File: src/rtl/mult_arbiter_pkg.sv
// Shared definitions for the multiplier arbiter:
//   - default values for the arbiter / multiplier parameters
//   - architecture selector codes understood by the shared multiplier
//   - the arbiter FSM state encoding
package mult_arbiter_pkg;

  localparam int DEF_PARALLELISM = 8;
  localparam int DEF_N_REQ       = 4;
  localparam int DEF_ARCH_TYPE   = 2;

  // Multiplier architecture codes
  localparam int ARCH_BEHAVIOURAL = 0;
  localparam int ARCH_CARRY_SAVE  = 2;

  typedef enum logic [1:0] {
    IDLE = 2'd0,
    CALC = 2'd1,
    HOLD = 2'd2
  } state_e;

endpackage

File: src/rtl/mult_arbiter_multiplier.sv
// Combinational unsigned multiplier shared by all requesters.
// Ports:
//   multiplicand_i [parallelism-1:0]   unsigned operand A
//   multiplier_i   [parallelism-1:0]   unsigned operand B
//   product_o      [2*parallelism-1:0] full-width unsigned product
// ARCH_TYPE == ARCH_CARRY_SAVE builds a carry-save array of partial products
// with one final carry-propagate add; any other value uses the native '*'.
module multiplier
  import mult_arbiter_pkg::*;
#(
  parameter int parallelism = DEF_PARALLELISM,
  parameter int ARCH_TYPE   = DEF_ARCH_TYPE
) (
  input  logic [parallelism-1:0]   multiplicand_i,
  input  logic [parallelism-1:0]   multiplier_i,
  output logic [2*parallelism-1:0] product_o
);

  localparam int PW = 2 * parallelism;

  generate
    if (ARCH_TYPE == ARCH_CARRY_SAVE) begin : g_csa
      logic [PW-1:0] sum_v;
      logic [PW-1:0] carry_v;
      logic [PW-1:0] pp_v;
      logic [PW-1:0] sum_n;

      // Each partial product is folded into a redundant (sum, carry) pair with
      // a 3:2 compressor; carries out of the top bit are dropped because the
      // true product always fits in PW bits, so arithmetic mod 2^PW is exact.
      always_comb begin
        sum_v   = '0;
        carry_v = '0;
        pp_v    = '0;
        sum_n   = '0;
        for (int i = 0; i < parallelism; i++) begin
          pp_v    = multiplier_i[i] ? (PW'(multiplicand_i) << i) : '0;
          sum_n   = sum_v ^ carry_v ^ pp_v;
          carry_v = ((sum_v & carry_v) | (sum_v & pp_v) | (carry_v & pp_v)) << 1;
          sum_v   = sum_n;
        end
        product_o = sum_v + carry_v;
      end
    end else begin : g_beh
      assign product_o = PW'(multiplicand_i) * PW'(multiplier_i);
    end
  endgenerate

endmodule

File: src/rtl/mult_arbiter.sv
// Round-robin arbiter in front of one shared unsigned multiplier.
// Ports:
//   clk, rst_n                       clock, synchronous active-low reset
//   req_valid        [N_REQ]         per-requester operation request
//   req_multiplicand [N_REQ][P]      per-requester operand A
//   req_multiplier   [N_REQ][P]      per-requester operand B
//   req_ready        [N_REQ]         one-hot acceptance strobe (IDLE only)
//   res_valid / res_ready            result handshake
//   res_product      [2P]            product of the granted requester
//   res_id           [clog2(N_REQ)]  index of the requester owning the result
//   busy                             high whenever not IDLE
// One operation takes IDLE (grant) -> CALC (multiply) -> HOLD (present result).
module mult_arbiter
  import mult_arbiter_pkg::*;
#(
  parameter int PARALLELISM = DEF_PARALLELISM,
  parameter int N_REQ       = DEF_N_REQ,
  parameter int ARCH_TYPE   = DEF_ARCH_TYPE
) (
  input  logic                                clk,
  input  logic                                rst_n,
  input  logic [N_REQ-1:0]                    req_valid,
  input  logic [N_REQ-1:0][PARALLELISM-1:0]   req_multiplicand,
  input  logic [N_REQ-1:0][PARALLELISM-1:0]   req_multiplier,
  output logic [N_REQ-1:0]                    req_ready,
  output logic                                res_valid,
  input  logic                                res_ready,
  output logic [2*PARALLELISM-1:0]            res_product,
  output logic [$clog2(N_REQ)-1:0]            res_id,
  output logic                                busy
);

  localparam int IDX_W = $clog2(N_REQ);
  localparam int PW    = 2 * PARALLELISM;

  state_e                 state_q, state_d;
  logic [IDX_W-1:0]       ptr_q, ptr_d;
  logic [IDX_W-1:0]       idx_q, idx_d;
  logic [IDX_W-1:0]       res_id_q, res_id_d;
  logic [PARALLELISM-1:0] a_q, a_d;
  logic [PARALLELISM-1:0] b_q, b_d;
  logic [PW-1:0]          prod_q, prod_d;
  logic [PW-1:0]          mult_p;

  logic                   gnt_found;
  logic [IDX_W-1:0]       gnt_idx;
  logic [IDX_W-1:0]       cidx;
  int                     cand;

  // Round-robin search starting at ptr_q, which always holds the index after
  // the last grant, so that requester has top priority.
  always_comb begin
    gnt_found = 1'b0;
    gnt_idx   = '0;
    cand      = 0;
    cidx      = '0;
    for (int i = 0; i < N_REQ; i++) begin
      cand = int'(ptr_q) + i;
      if (cand >= N_REQ) cand = cand - N_REQ;
      cidx = IDX_W'(cand);
      if (!gnt_found && req_valid[cidx]) begin
        gnt_found = 1'b1;
        gnt_idx   = cidx;
      end
    end
  end

  multiplier #(
    .parallelism(PARALLELISM),
    .ARCH_TYPE  (ARCH_TYPE)
  ) u_mult (
    .multiplicand_i(a_q),
    .multiplier_i  (b_q),
    .product_o     (mult_p)
  );

  always_comb begin
    state_d   = state_q;
    ptr_d     = ptr_q;
    idx_d     = idx_q;
    a_d       = a_q;
    b_d       = b_q;
    prod_d    = prod_q;
    res_id_d  = res_id_q;
    req_ready = '0;
    case (state_q)
      // Grant stage: accept one requester and capture its operands
      IDLE: begin
        if (gnt_found) begin
          req_ready[gnt_idx] = 1'b1;
          a_d     = req_multiplicand[gnt_idx];
          b_d     = req_multiplier[gnt_idx];
          idx_d   = gnt_idx;
          ptr_d   = (gnt_idx == IDX_W'(N_REQ - 1)) ? '0 : gnt_idx + IDX_W'(1);
          state_d = CALC;
        end
      end
      // Multiply stage: register the product and its owner
      CALC: begin
        prod_d   = mult_p;
        res_id_d = idx_q;
        state_d  = HOLD;
      end
      // Result stage: hold until the consumer takes it
      HOLD: begin
        if (res_ready) state_d = IDLE;
      end
      default: state_d = IDLE;
    endcase
    // No acceptance may be signalled while the block is being reset.
    if (!rst_n) req_ready = '0;
  end

  always_ff @(posedge clk) begin
    if (!rst_n) begin
      state_q  <= IDLE;
      ptr_q    <= '0;
      prod_q   <= '0;
      res_id_q <= '0;
    end else begin
      state_q  <= state_d;
      ptr_q    <= ptr_d;
      prod_q   <= prod_d;
      res_id_q <= res_id_d;
    end
  end

  // Operand and owner latches only matter once CALC is entered; no reset needed.
  always_ff @(posedge clk) begin
    a_q   <= a_d;
    b_q   <= b_d;
    idx_q <= idx_d;
  end

  assign res_valid   = (state_q == HOLD);
  assign busy        = (state_q != IDLE);
  assign res_product = prod_q;
  assign res_id      = res_id_q;

endmodule

File: config.mk
export PLATFORM = ihp-sg13g2
export DESIGN_NAME = mult_arbiter
export DESIGN_NICKNAME = d
export VERILOG_FILES = /design/src/rtl/mult_arbiter_pkg.sv /design/src/rtl/mult_arbiter_multiplier.sv /design/src/rtl/mult_arbiter.sv
export SDC_FILE = /design/constraint.sdc
export NUM_CORES = 1
export LEC_CHECK = 0
export BUFFER_PORTS_ARGS = -buffer_cell sg13g2_buf_2
export CAP_MARGIN = 15
export CORE_MARGIN = 20
export CORE_UTILIZATION = 60
export DETAILED_ROUTE_END_ITERATION = 7
export HOLD_SLACK_MARGIN = 0.02
export PLACE_DENSITY = 0.92
export SLEW_MARGIN = 0
export SYNTH_ARGS = -nofsm -noshare
export SYNTH_HDL_FRONTEND = slang
export SYNTH_SLANG_ARGS = --single-unit
File: constraint.sdc
create_clock -name clk -period 5 [get_ports clk]
set_clock_uncertainty 0.05 [all_clocks]
set_input_delay 0.75 -clock clk [delete_from_list [all_inputs] [get_ports clk]]
set_output_delay 0.75 -clock clk [all_outputs]
set_load 0.005 [all_outputs]
* Word-level counts from Yosys, hierarchy flattened
Index checks and enable logic that the tools add are counted.
** Word-level totals
- Logic and storage cells :: 127
- Register bits :: 40
- Bits of input ports :: 71
** Cells by class
- Add/subtract/negate cells :: 9
- Mux-type cells :: 41
- Bitwise logic cells :: 44
- Eq/ne operators :: 5
- $lt $le $gt $ge :: 10
- Reduce and logical (&&, ||, !) cells :: 11
** Operator list (count)
- 15-bit bitwise AND :: 14
- 15-bit bitwise OR :: 12
- 16-bit XOR :: 6
- 8-bit binary-select mux with 2-bit select :: 2
- 15-bit by 13-bit bitwise AND with 15-bit output :: 2
- 15-bit by 14-bit bitwise AND with 15-bit output :: 2
- 8-bit 2-to-1 mux :: 3
- 2-bit 2-to-1 mux :: 11
- 16-bit adder :: 1
- 16-bit by 10-bit XOR with 16-bit output :: 1
- 16-bit by 11-bit XOR with 16-bit output :: 1
- 16-bit by 12-bit XOR with 16-bit output :: 1
- 16-bit by 13-bit XOR with 16-bit output :: 1
- 16-bit by 14-bit XOR with 16-bit output :: 1
- 16-bit by 15-bit XOR with 16-bit output :: 1
- 2-bit by 3-bit less-than comparator with 1-bit output (second input constant) :: 5
- 15-bit 2-to-1 mux :: 1
- 14-bit 2-to-1 mux :: 1
- 13-bit 2-to-1 mux :: 1
- 12-bit 2-to-1 mux :: 1
- 4-bit 2-to-1 mux :: 3
- 11-bit 2-to-1 mux :: 1
- 10-bit 2-to-1 mux :: 1
- 8-bit by 9-bit bitwise AND with 9-bit output :: 1
- other kinds (22) :: 46

* Depth between registers and ports, before layout
Gate-level depths: netlist (run 1).
- Word-level depth :: 21
- Mapped depth :: 26
- Gate-level depth less buffers :: 18

* Cells and area by module
From an unflattened synthesis (run 1), not the netlist that was laid out.
** Unflattened totals
- Cells, all modules :: 917
- Area, all modules :: 10932.7 sq um
** Modules (own cells, without submodules)
- multiplier :: cells each 635, times used 1, sequential area each 0.0 sq um, area each 6429.4 sq um
- mult_arbiter :: cells each 282, times used 1, sequential area each 1959.6 sq um, area each 4503.3 sq um

* Worst setup path after synthesis (run 1)
OpenSTA, ideal clock, no wires.
- Kind :: register to register
- Start point :: register b_q[0]
- End point :: register prod_q[14], in the netlist res_product[14]
- Cell stages (with the launch flop) :: 25
- Arrival time :: 3066 ps
- Required time :: 4824 ps
- Path slack :: 1757 ps
- Library setup time :: 126 ps
- Path through :: dfrbpq_1 -> buf_8 -> and2_1 -> buf_2 -> a221oi_1 -> buf_4 -> buf_4 -> or3_1 -> nand4_1 -> xnor2_1 -> buf_4 -> mux2_1 -> or4_1 -> buf_1 -> xnor2_1 -> xor2_1 -> nand4_1 -> a22oi_1 -> a21o_1 -> and4_1 -> buf_8 -> nand2_2 -> a221oi_1 -> a21oi_1 -> nor3_2
** Between the ends
- Cells in the longest elaborated chain, start to end :: 21
- Elaborated cells on any way between the ends :: 46
** Ends and longest elaborated chain
- start: declaration :: line mult_arbiter.sv:41 : logic [PARALLELISM-1:0] b_q, b_d;
- start signal: assignment :: line mult_arbiter.sv:131 : b_q <= b_d;
- 8-bit 2-to-1 mux (*) :: line mult_arbiter_multiplier.sv:37 : pp_v = multiplier_i[i] ? (PW'(multiplicand_i) << i) : '0;
- 8-bit by 9-bit XOR with 9-bit output or 8-bit by 9-bit bitwise AND with 9-bit output (tied branches) :: line mult_arbiter_multiplier.sv:38, mult_arbiter_multiplier.sv:39
- 15-bit bitwise AND :: line mult_arbiter_multiplier.sv:39 : carry_v = ((sum_v & carry_v) | (sum_v & pp_v) | (carry_v & pp_v)) << 1;
- 15-bit bitwise OR (2 in a row) :: line mult_arbiter_multiplier.sv:39
- 15-bit bitwise AND :: line mult_arbiter_multiplier.sv:39
- 15-bit bitwise OR (2 in a row) :: line mult_arbiter_multiplier.sv:39
- 15-bit bitwise AND :: line mult_arbiter_multiplier.sv:39
- 15-bit bitwise OR (2 in a row) :: line mult_arbiter_multiplier.sv:39
- 15-bit bitwise AND :: line mult_arbiter_multiplier.sv:39
- 15-bit bitwise OR (2 in a row) :: line mult_arbiter_multiplier.sv:39
- 15-bit bitwise AND :: line mult_arbiter_multiplier.sv:39
- 15-bit bitwise OR (2 in a row) :: line mult_arbiter_multiplier.sv:39
- 15-bit bitwise AND :: line mult_arbiter_multiplier.sv:39
- 15-bit bitwise OR (2 in a row) :: line mult_arbiter_multiplier.sv:39
- 16-bit adder (*) :: line mult_arbiter_multiplier.sv:42 : product_o = sum_v + carry_v;
- end signal: assignment :: line mult_arbiter.sv:123 : prod_q <= prod_d;
- end: declaration :: line mult_arbiter.sv:42 : logic [PW-1:0] prod_q, prod_d;
Mark *: on every way between the ends. The rest lies on a longest branch, timed or not.
A chain may end at the register's enable or synchronous reset.

* Worst setup path in the final report (run 1)
- Start point :: register a_q[6]
- End point :: register prod_q[14], in the netlist res_product[14]
** Between the ends
- Cells in the longest elaborated chain, start to end :: 21
- Elaborated cells on any way between the ends :: 53
** Ends and longest elaborated chain
- start: declaration :: line mult_arbiter.sv:40 : logic [PARALLELISM-1:0] a_q, a_d;
- start signal: assignment :: line mult_arbiter.sv:130 : a_q <= a_d;
- 8-bit 2-to-1 mux or 9-bit 2-to-1 mux (tied branches) :: line mult_arbiter_multiplier.sv:37
- 8-bit by 9-bit XOR with 9-bit output or 8-bit by 9-bit bitwise AND with 9-bit output (tied branches) :: line mult_arbiter_multiplier.sv:38, mult_arbiter_multiplier.sv:39
- 15-bit bitwise AND :: line mult_arbiter_multiplier.sv:39
- 15-bit bitwise OR (2 in a row) :: line mult_arbiter_multiplier.sv:39
- 15-bit bitwise AND :: line mult_arbiter_multiplier.sv:39
- 15-bit bitwise OR (2 in a row) :: line mult_arbiter_multiplier.sv:39
- 15-bit bitwise AND :: line mult_arbiter_multiplier.sv:39
- 15-bit bitwise OR (2 in a row) :: line mult_arbiter_multiplier.sv:39
- 15-bit bitwise AND :: line mult_arbiter_multiplier.sv:39
- 15-bit bitwise OR (2 in a row) :: line mult_arbiter_multiplier.sv:39
- 15-bit bitwise AND :: line mult_arbiter_multiplier.sv:39
- 15-bit bitwise OR (2 in a row) :: line mult_arbiter_multiplier.sv:39
- 15-bit bitwise AND :: line mult_arbiter_multiplier.sv:39
- 15-bit bitwise OR (2 in a row) :: line mult_arbiter_multiplier.sv:39
- 16-bit adder (*) :: line mult_arbiter_multiplier.sv:42
Marks and branches as above.

==> out/results.tsv, run 1 <==
stage	metric	value	unit
cells_and_area	Non-Filler Instances	1008	
cts	TritonCTS Sinks	40	
critical_path	CP top delay family	simple AND/OR/NAND/NOR gates	
route	Vias	6848	
placement	routability cong.	0.6315	
hold_path	Hold/Removal Path Class	reg -> reg	
route	Via-to-Cell Ratio	6.794	
yosys	Avg Cell Area, Syn	12.32	µm²
timing	worst-margin pin slew	555.1	ps
critical_path	CP Max Fanout	8	
timing	Slew headroom	77.86	%
critical_path	CP Data Required Time	5040	ps
route	drt wl/cell	24.58	µm
placement	Post-DP HPWL	20490	µm
placement	Port Buffers	94	
floorplanning	TAP cells	0	
floorplanning	Die Wd	175.2	µm
grt	number of global-route vias before repair	6362	
cells_and_area	commonest non-fill, non-tap cells in the layout	101 x nand2_1, 94 x buf_2, 79 x a21oi_1	
cts	CTS Hold Bufs	0	
critical_path	worst reg-to-reg path cell count	20	
yosys	Syn Inst Count	890	
cts	Setup Buffers After CTS	0	
cells_and_area	storage element area	1960	µm²
yosys	predominant post-synthesis flop cell	dfrbpq_1	
yosys	Cell Area, Synth	10960	µm²
floorplanning	Initial Util	61.43	%
critical_path	crit path kind	reg -> reg	
route	post-route DRC violation count	0	
timing	period utilisation layout	85.39	%
cells_and_area	layout cell share with drive strength beyond 1	11.41	%
cells_and_area	filler instances	982	
pwr	LEAKAGE	428.9	nW
cts	clock-pin slew on the worst setup and hold paths	40	ps
timing	worst setup margin	730.5	ps
yosys	library cells used by synthesis	37	
cts	total CTS buffers	9	
cells_and_area	multi-input gate area in the final layout	7880	µm²
critical_path	CP max stage delay	450	ps
floorplanning	die area	30680	µm²
critical_path	Critical Path End	res_product[14]$_SDFFE_PN0P_	
critical_path	CP Launch Point	a_q[6]$_DFFE_PP_	
pwr	Peak VDD IR	7.610	mV
timing	max frequency	0.2342	GHz
route	Post-DRT Antenna Nets	0	
route	DRT Pass-1 Iters	5	
timing	Slew Limit Fails	0	
cts	root buffer cell	buf_4	
critical_path	Crit path depth	20	
cells_and_area	fin util	65.88	%
route	WL Metal4	1824	µm
timing	Fin Hold WS	249.8	ps
critical_path	Cell Chain, Critical Path	buf_1 -> and2_2 -> a21o_1 -> nand4_1 -> and2_1 -> a221oi_1 -> nand4_1 -> xnor2_1 -> o21ai_1 -> and4_1 -> nor4_2 -> and3_1 -> a22oi_1 -> a21o_1 -> and4_1 -> buf_1 -> nor3_1 -> a221oi_1 -> and3_1 -> nor3_2	
critical_path	CP Buf/Inv Count	2	
route	Post-Route WL	24780	µm
cells_and_area	area grow syn2layout	7.233	%
cts	Post-CTS Resized	0	
floorplanning	# rows	35	
grt	Total GRT Usage	10.65	%
placement	dpl ws	925.1	ps
pwr	Pwr Total	3.258	mW
pwr	Pwr Density	277.1	nW/µm²
grt	antenna violations before repair	0	
job	max_cap viols	0	
cts	CTS HTree Levels	3	
timing	min Tclk post-route	4269	ps
cells_and_area	fin nets	1081	
timing	TNS Setup	0	ps
critical_path	nature of the critical path startpoint	flop	
route	detailed router's first-iteration violation count	476	
route	DRT Metal2 WL	12050	µm
cells_and_area	ANT cells	0	
floorplanning	Core ar.	17840	µm²
cells_and_area	design area	11760	µm²
timing	RSZ-0062 raised after global routing	no	
grt	first-pass GRT wire length	39610	µm
placement	cell count after placement	999	
critical_path	R2R Path Start	a_q[6]$_DFFE_PP_	
placement	placed cell areas	11620	µm²
timing	Fin. Hold Viols	0	
yosys	register area share after synthesis	17.88	%
timing	final setup violation count	0	
floorplanning	num ports	95	
yosys	Ys Warns	1	
cts	clk buf depth	2	
critical_path	CP arrival	4310	ps
outcome	status	completed	
critical_path	reg-to-reg endpoint	res_product[14]$_SDFFE_PN0P_	
cts	CTS tree	done	
route	WL Metal3	10860	µm
hold_path	Min-Delay Path Depth	2	
critical_path	slowest CP cell	xnor2_1	
cts	worst skew pair latency	220	ps
grt	largest net degree at the start of global routing	9	
timing	pins over their fanout limit	0	
critical_path	Worst R2R Setup Slack	730	ps
yosys	Synth Register Bits	40	
critical_path	Setup crit end kind	flop	
grt	global route overflow	0	
floorplanning	die height	175.2	µm
cells_and_area	most common cell after layout, fill and taps aside	nand2_1	
==> metal layers <==
metal | up-vias | track usage, % | share of wire, %
Metal4 | 10 | 0.3247 | 7.4
Metal3 | 344 | 16.28 | 44
Metal2 | 3092 | 27.35 | 49
Metal5 | - | 0 | 0.19
Metal1 | 3402 | - | -
==> cell type report <==
cell class / instances / area share [%]
clock buffer: 9 / 1.111
sequential: 40 / 16.67
tie: 40 / 2.470
timing repair buffer: 163 / 11.51
multi-input combinational: 730 / 67.03
inverter: 26 / 1.204
==> cell usage after synthesis (10+ instances only) <==
| cell | n | area [µm²] |
|---|---|---|
| xor2_1 | 14 | 203.2 |
| buf_8 | 11 | 259.5 |
| buf_2 | 18 | 163.3 |
| buf_1 | 52 | 377.4 |
| buf_4 | 12 | 174.2 |
| nor2_1 | 67 | 486.3 |
| nand3b_1 | 18 | 228.6 |
| mux4_1 | 16 | 609.6 |
| and2_1 | 33 | 299.4 |
| nand2_1 | 101 | 733.0 |
| and3_1 | 19 | 241.3 |
| and4_1 | 13 | 188.7 |
| mux2_1 | 17 | 308.4 |
| nor2b_1 | 17 | 154.2 |
| a22oi_1 | 14 | 151.9 |
| a221oi_1 | 23 | 333.8 |
| dfrbpq_1 | 40 | 1960 |
| nand4_1 | 21 | 228.6 |
| or2_1 | 10 | 90.72 |
| xnor2_1 | 43 | 624.2 |
| a21o_1 | 26 | 330.2 |
| nand2b_1 | 14 | 127.0 |
| nor4_1 | 19 | 206.8 |
| nor3_1 | 38 | 344.7 |
| a21oi_1 | 79 | 716.7 |
| o21ai_1 | 68 | 616.9 |
| nand3_1 | 37 | 335.7 |
| inv_1 | 26 | 141.5 |
==> logic make-up (layout without fill, tap and decap cells) <==
family | count (synthesis) | in the layout | share of synthesized area [%]
mux | 33 | 33 | 8.375
compound gates | 214 | 214 | 20.14
flops | 40 | 40 | 17.88
xor+xnor | 57 | 57 | 7.548
other cells | 1 | 40 | 0.06621
buf+inv | 119 | 198 | 10.18
simple gates | 426 | 426 | 35.82
==> sequential cells by signal, indices dropped and copies added (netlist names) <==
signal / flops
res_product: 16
a_q: 8
b_q: 8
idx_q: 2
ptr_q: 2
res_id: 2
state_q: 2
==> tightest hold or removal path, delay by kind of cell (launching register included) <==
kind               cells  cell delay [ps]
and+or+nand+nor        1               30
AOI/OAI and AO/OA      1               50
DFF                    1              180
==> where the power goes <==
group / switching, mW / internal (mW)
logic: 1.52 / 0.988
clock network: 0.0727 / 0.0661
registers: 0.0577 / 0.551
total: 1.65 / 1.61
==> how the worst min path moves through the flow <==
stage,startpoint,end
2_1_floorplan,idx_q[0]$_DFFE_PP_,res_id[0]$_SDFFE_PN0P_
3_3_place_gp,res_product[7]$_SDFFE_PN0P_,res_product[7]$_SDFFE_PN0P_
3_5_place_dp,res_product[12]$_SDFFE_PN0P_,res_product[12]$_SDFFE_PN0P_
4_1_cts,res_product[12]$_SDFFE_PN0P_,res_product[12]$_SDFFE_PN0P_
5_1_grt,res_product[11]$_SDFFE_PN0P_,res_product[11]$_SDFFE_PN0P_
6_report,res_product[12]$_SDFFE_PN0P_,res_product[12]$_SDFFE_PN0P_
(Power assumes the default switching activity.)
==> run 2: changes to the inputs <==
--- a/config.mk
+++ b/config.mk
@@ -5,13 +5,14 @@
 export SDC_FILE = /design/constraint.sdc
 export NUM_CORES = 1
 export LEC_CHECK = 0
+export ABC_AREA = 1
 export BUFFER_PORTS_ARGS = -buffer_cell sg13g2_buf_2
 export CAP_MARGIN = 15
 export CORE_MARGIN = 20
 export CORE_UTILIZATION = 60
 export DETAILED_ROUTE_END_ITERATION = 7
 export HOLD_SLACK_MARGIN = 0.02
-export PLACE_DENSITY = 0.92
+export PLACE_DENSITY = 0.95
 export SLEW_MARGIN = 0
 export SYNTH_ARGS = -nofsm -noshare
 export SYNTH_HDL_FRONTEND = slang
==> run 2 against run 1 <==
Final cell count fell by 16%; worst hold slack worse by 13 ps; synthesized cell count shrank 20%; global-route usage decreased by 1.2 points; largest cell class unchanged.
==> out/results.tsv, run 2 <==
stage	metric	value	unit
outcome	status	completed	
yosys	register area share after synthesis	24.13	%
route	Post-Route WL	17090	µm
cts	worst skew pair latency	220	ps
yosys	synth cell count leaders	206 x nand2_1, 66 x inv_1, 59 x nand3_1	
floorplanning	Initial Util	61.65	%
timing	pins over their fanout limit	0	
grt	largest net degree at the start of global routing	9	
route	WL Metal3	7338	µm
grt	number of global-route vias before repair	4537	
route	Via-to-Cell Ratio	5.773	
route	Post-DRT Antenna Nets	0	
floorplanning	die height	156.3	µm
critical_path	R2R Path Start	b_q[0]$_DFFE_PP_	
cts	total CTS buffers	9	
cells_and_area	filler instances	698	
yosys	post-synth top area share	24.13	%
cells_and_area	commonest non-fill, non-tap cells in the layout	206 x nand2_1, 94 x buf_2, 66 x inv_1	
cts	clk buf depth	2	
placement	Port Buffers	94	
timing	worst-margin pin slew	233.4	ps
grt	first-pass GRT wire length	27100	µm
timing	TNS Setup	0	ps
critical_path	CP Data Required Time	5050	ps
yosys	leading area contributor after synthesis	dfrbpq_1	
hold_path	Min-Delay Path Depth	2	
placement	routability cong.	0.6378	
yosys	Ys Warns	1	
cts	CTS Hold Bufs	0	
floorplanning	num ports	95	
cts	CTS HTree Levels	3	
cells_and_area	most common cell after layout, fill and taps aside	nand2_1	
yosys	library cells used by synthesis	30	
cts	clock-pin slew on the worst setup and hold paths	40	ps
critical_path	slowest CP cell	dfrbpq_1	
job	max_cap viols	0	
cells_and_area	fin nets	919	
hold_path	WHS Endpoint	res_id[1]$_SDFFE_PN0P_	
timing	max frequency	0.3249	GHz
route	DRT Pass-1 Iters	5	
yosys	predominant post-synthesis flop cell	dfrbpq_1	
route	WL Metal4	1004	µm
cells_and_area	ANT cells	0	
yosys	most common cell in the synthesized netlist	nand2_1	
critical_path	CP Max Fanout	5	
placement	Post-DP HPWL	14700	µm
critical_path	CP max stage delay	240	ps
timing	RSZ-0062 raised after global routing	no	
route	detailed router's first-iteration violation count	355	
timing	Slew headroom	90.69	%
floorplanning	Die Wd	156.3	µm
timing	min Tclk post-route	3078	ps
critical_path	Worst R2R Setup Slack	1920	ps
yosys	ranking of synthesized cells by area	dfrbpq_1 24%, nand2_1 18%, nand3_1 6.6%, nand2_2 6.2%, a21oi_1 5.0%	
timing	Fin. Hold Viols	0	
critical_path	CP arrival	3120	ps
grt	Total GRT Usage	9.432	%
grt	global route overflow	0	
timing	final setup violation count	0	
yosys	Cell Area, Synth	8121	µm²
yosys	Synth Register Bits	40	
floorplanning	TAP cells	0	
cts	TritonCTS Sinks	40	
route	DRT Metal2 WL	8750	µm
floorplanning	# rows	30	
cells_and_area	area grow syn2layout	11.15	%
route	Vias	4884	
cts	Setup Buffers After CTS	0	
yosys	Syn Inst Count	709	
critical_path	crit path kind	reg -> reg	
cts	CTS tree	done	
hold_path	HP Start	res_id[1]$_SDFFE_PN0P_	
floorplanning	die area	24440	µm²
timing	period utilisation layout	61.56	%
floorplanning	Core ar.	13170	µm²
cts	Post-CTS Resized	0	
critical_path	Setup crit end kind	flop	
cts	root buffer cell	buf_4	
route	post-route DRC violation count	0	
grt	antenna violations before repair	0	
yosys	Avg Cell Area, Syn	11.45	µm²
timing	Slew Limit Fails	0	
cells_and_area	max reg flops	16	
critical_path	worst reg-to-reg path cell count	27	
hold_path	Hold/Removal Path Class	reg -> reg	
critical_path	reg-to-reg endpoint	res_product[14]$_SDFFE_PN0P_	
route	drt wl/cell	20.21	µm
cells_and_area	layout cell share with drive strength beyond 1	18.79	%
critical_path	nature of the critical path startpoint	flop	
-- run 2: worst max-delay path, delay by kind of cell (launching register included) --
family / cells / cell delay [ps]
AOI/OAI and AO/OA: 2 / 270
buffers and inverters: 2 / 270
DFF: 1 / 240
and+or+nand+nor: 23 / 2120
-- run 2: how the worst max path moves through the flow --
stage	endpoint	startpoint	depth (start not counted)	slack, ps
after global placement	res_product[14]$_SDFFE_PN0P_	b_q[0]$_DFFE_PP_	27	2130
after CTS	res_product[14]$_SDFFE_PN0P_	b_q[0]$_DFFE_PP_	27	1930
after global routing	res_product[14]$_SDFFE_PN0P_	b_q[0]$_DFFE_PP_	27	1630
after detailed placement	res_product[14]$_SDFFE_PN0P_	b_q[0]$_DFFE_PP_	27	1950
after floorplan	req_ready[0]	req_valid[3]	12	2300
final	res_product[14]$_SDFFE_PN0P_	b_q[0]$_DFFE_PP_	27	1920
-- run 2: metrics by stage --
stage                     hold WS (ps)  worst slack [ps]  cells  util (%)  cell area, µm²
after CTS                        241.2              1932    846     68.53            9027
after detailed placement         228.6              1952    837     67.53            8896
final                            236.9              1922    846     68.53            9027
after global routing             262.1              1629    846     68.53            9027
after global placement           228.1              2133    837     67.53            8896
after floorplan                  223.5              2296    748         -            8404
-- run 2: layout make-up --
cell class | instances | area [µm²] | area share [%]
inverter | 67 | 366.5 | 4.060
tie | 40 | 290.3 | 3.216
sequential | 40 | 1960 | 21.71
multi-input combinational | 562 | 5180 | 57.39
timing repair buffer | 128 | 1100 | 12.18
clock buffer | 9 | 130.6 | 1.447
-- run 2: kinds of logic after synthesis --
group / count (synthesis) / synth area share (%)
buffers and inverters: 106 / 12.00
AO/OA/AOI/OAI: 122 / 15.36
flip-flops: 40 / 24.13
AND/OR/NAND/NOR: 395 / 40.37
other: 1 / 0.08937
XOR/XNOR: 45 / 8.044
-- run 2: routing by layer --
metal / vias up / global-route usage (%) / share of wire [%]
Metal1: 2551 / - / -
Metal3: 203 / 14.52 / 43
Metal5: - / 0 / 0
Metal4: 0 / 0.01899 / 5.9
Metal2: 2130 / 24.37 / 51
Power of run 2 is not shown: default switching activity piles up to over one toggle a cycle in this logic, so the estimate is an artifact.
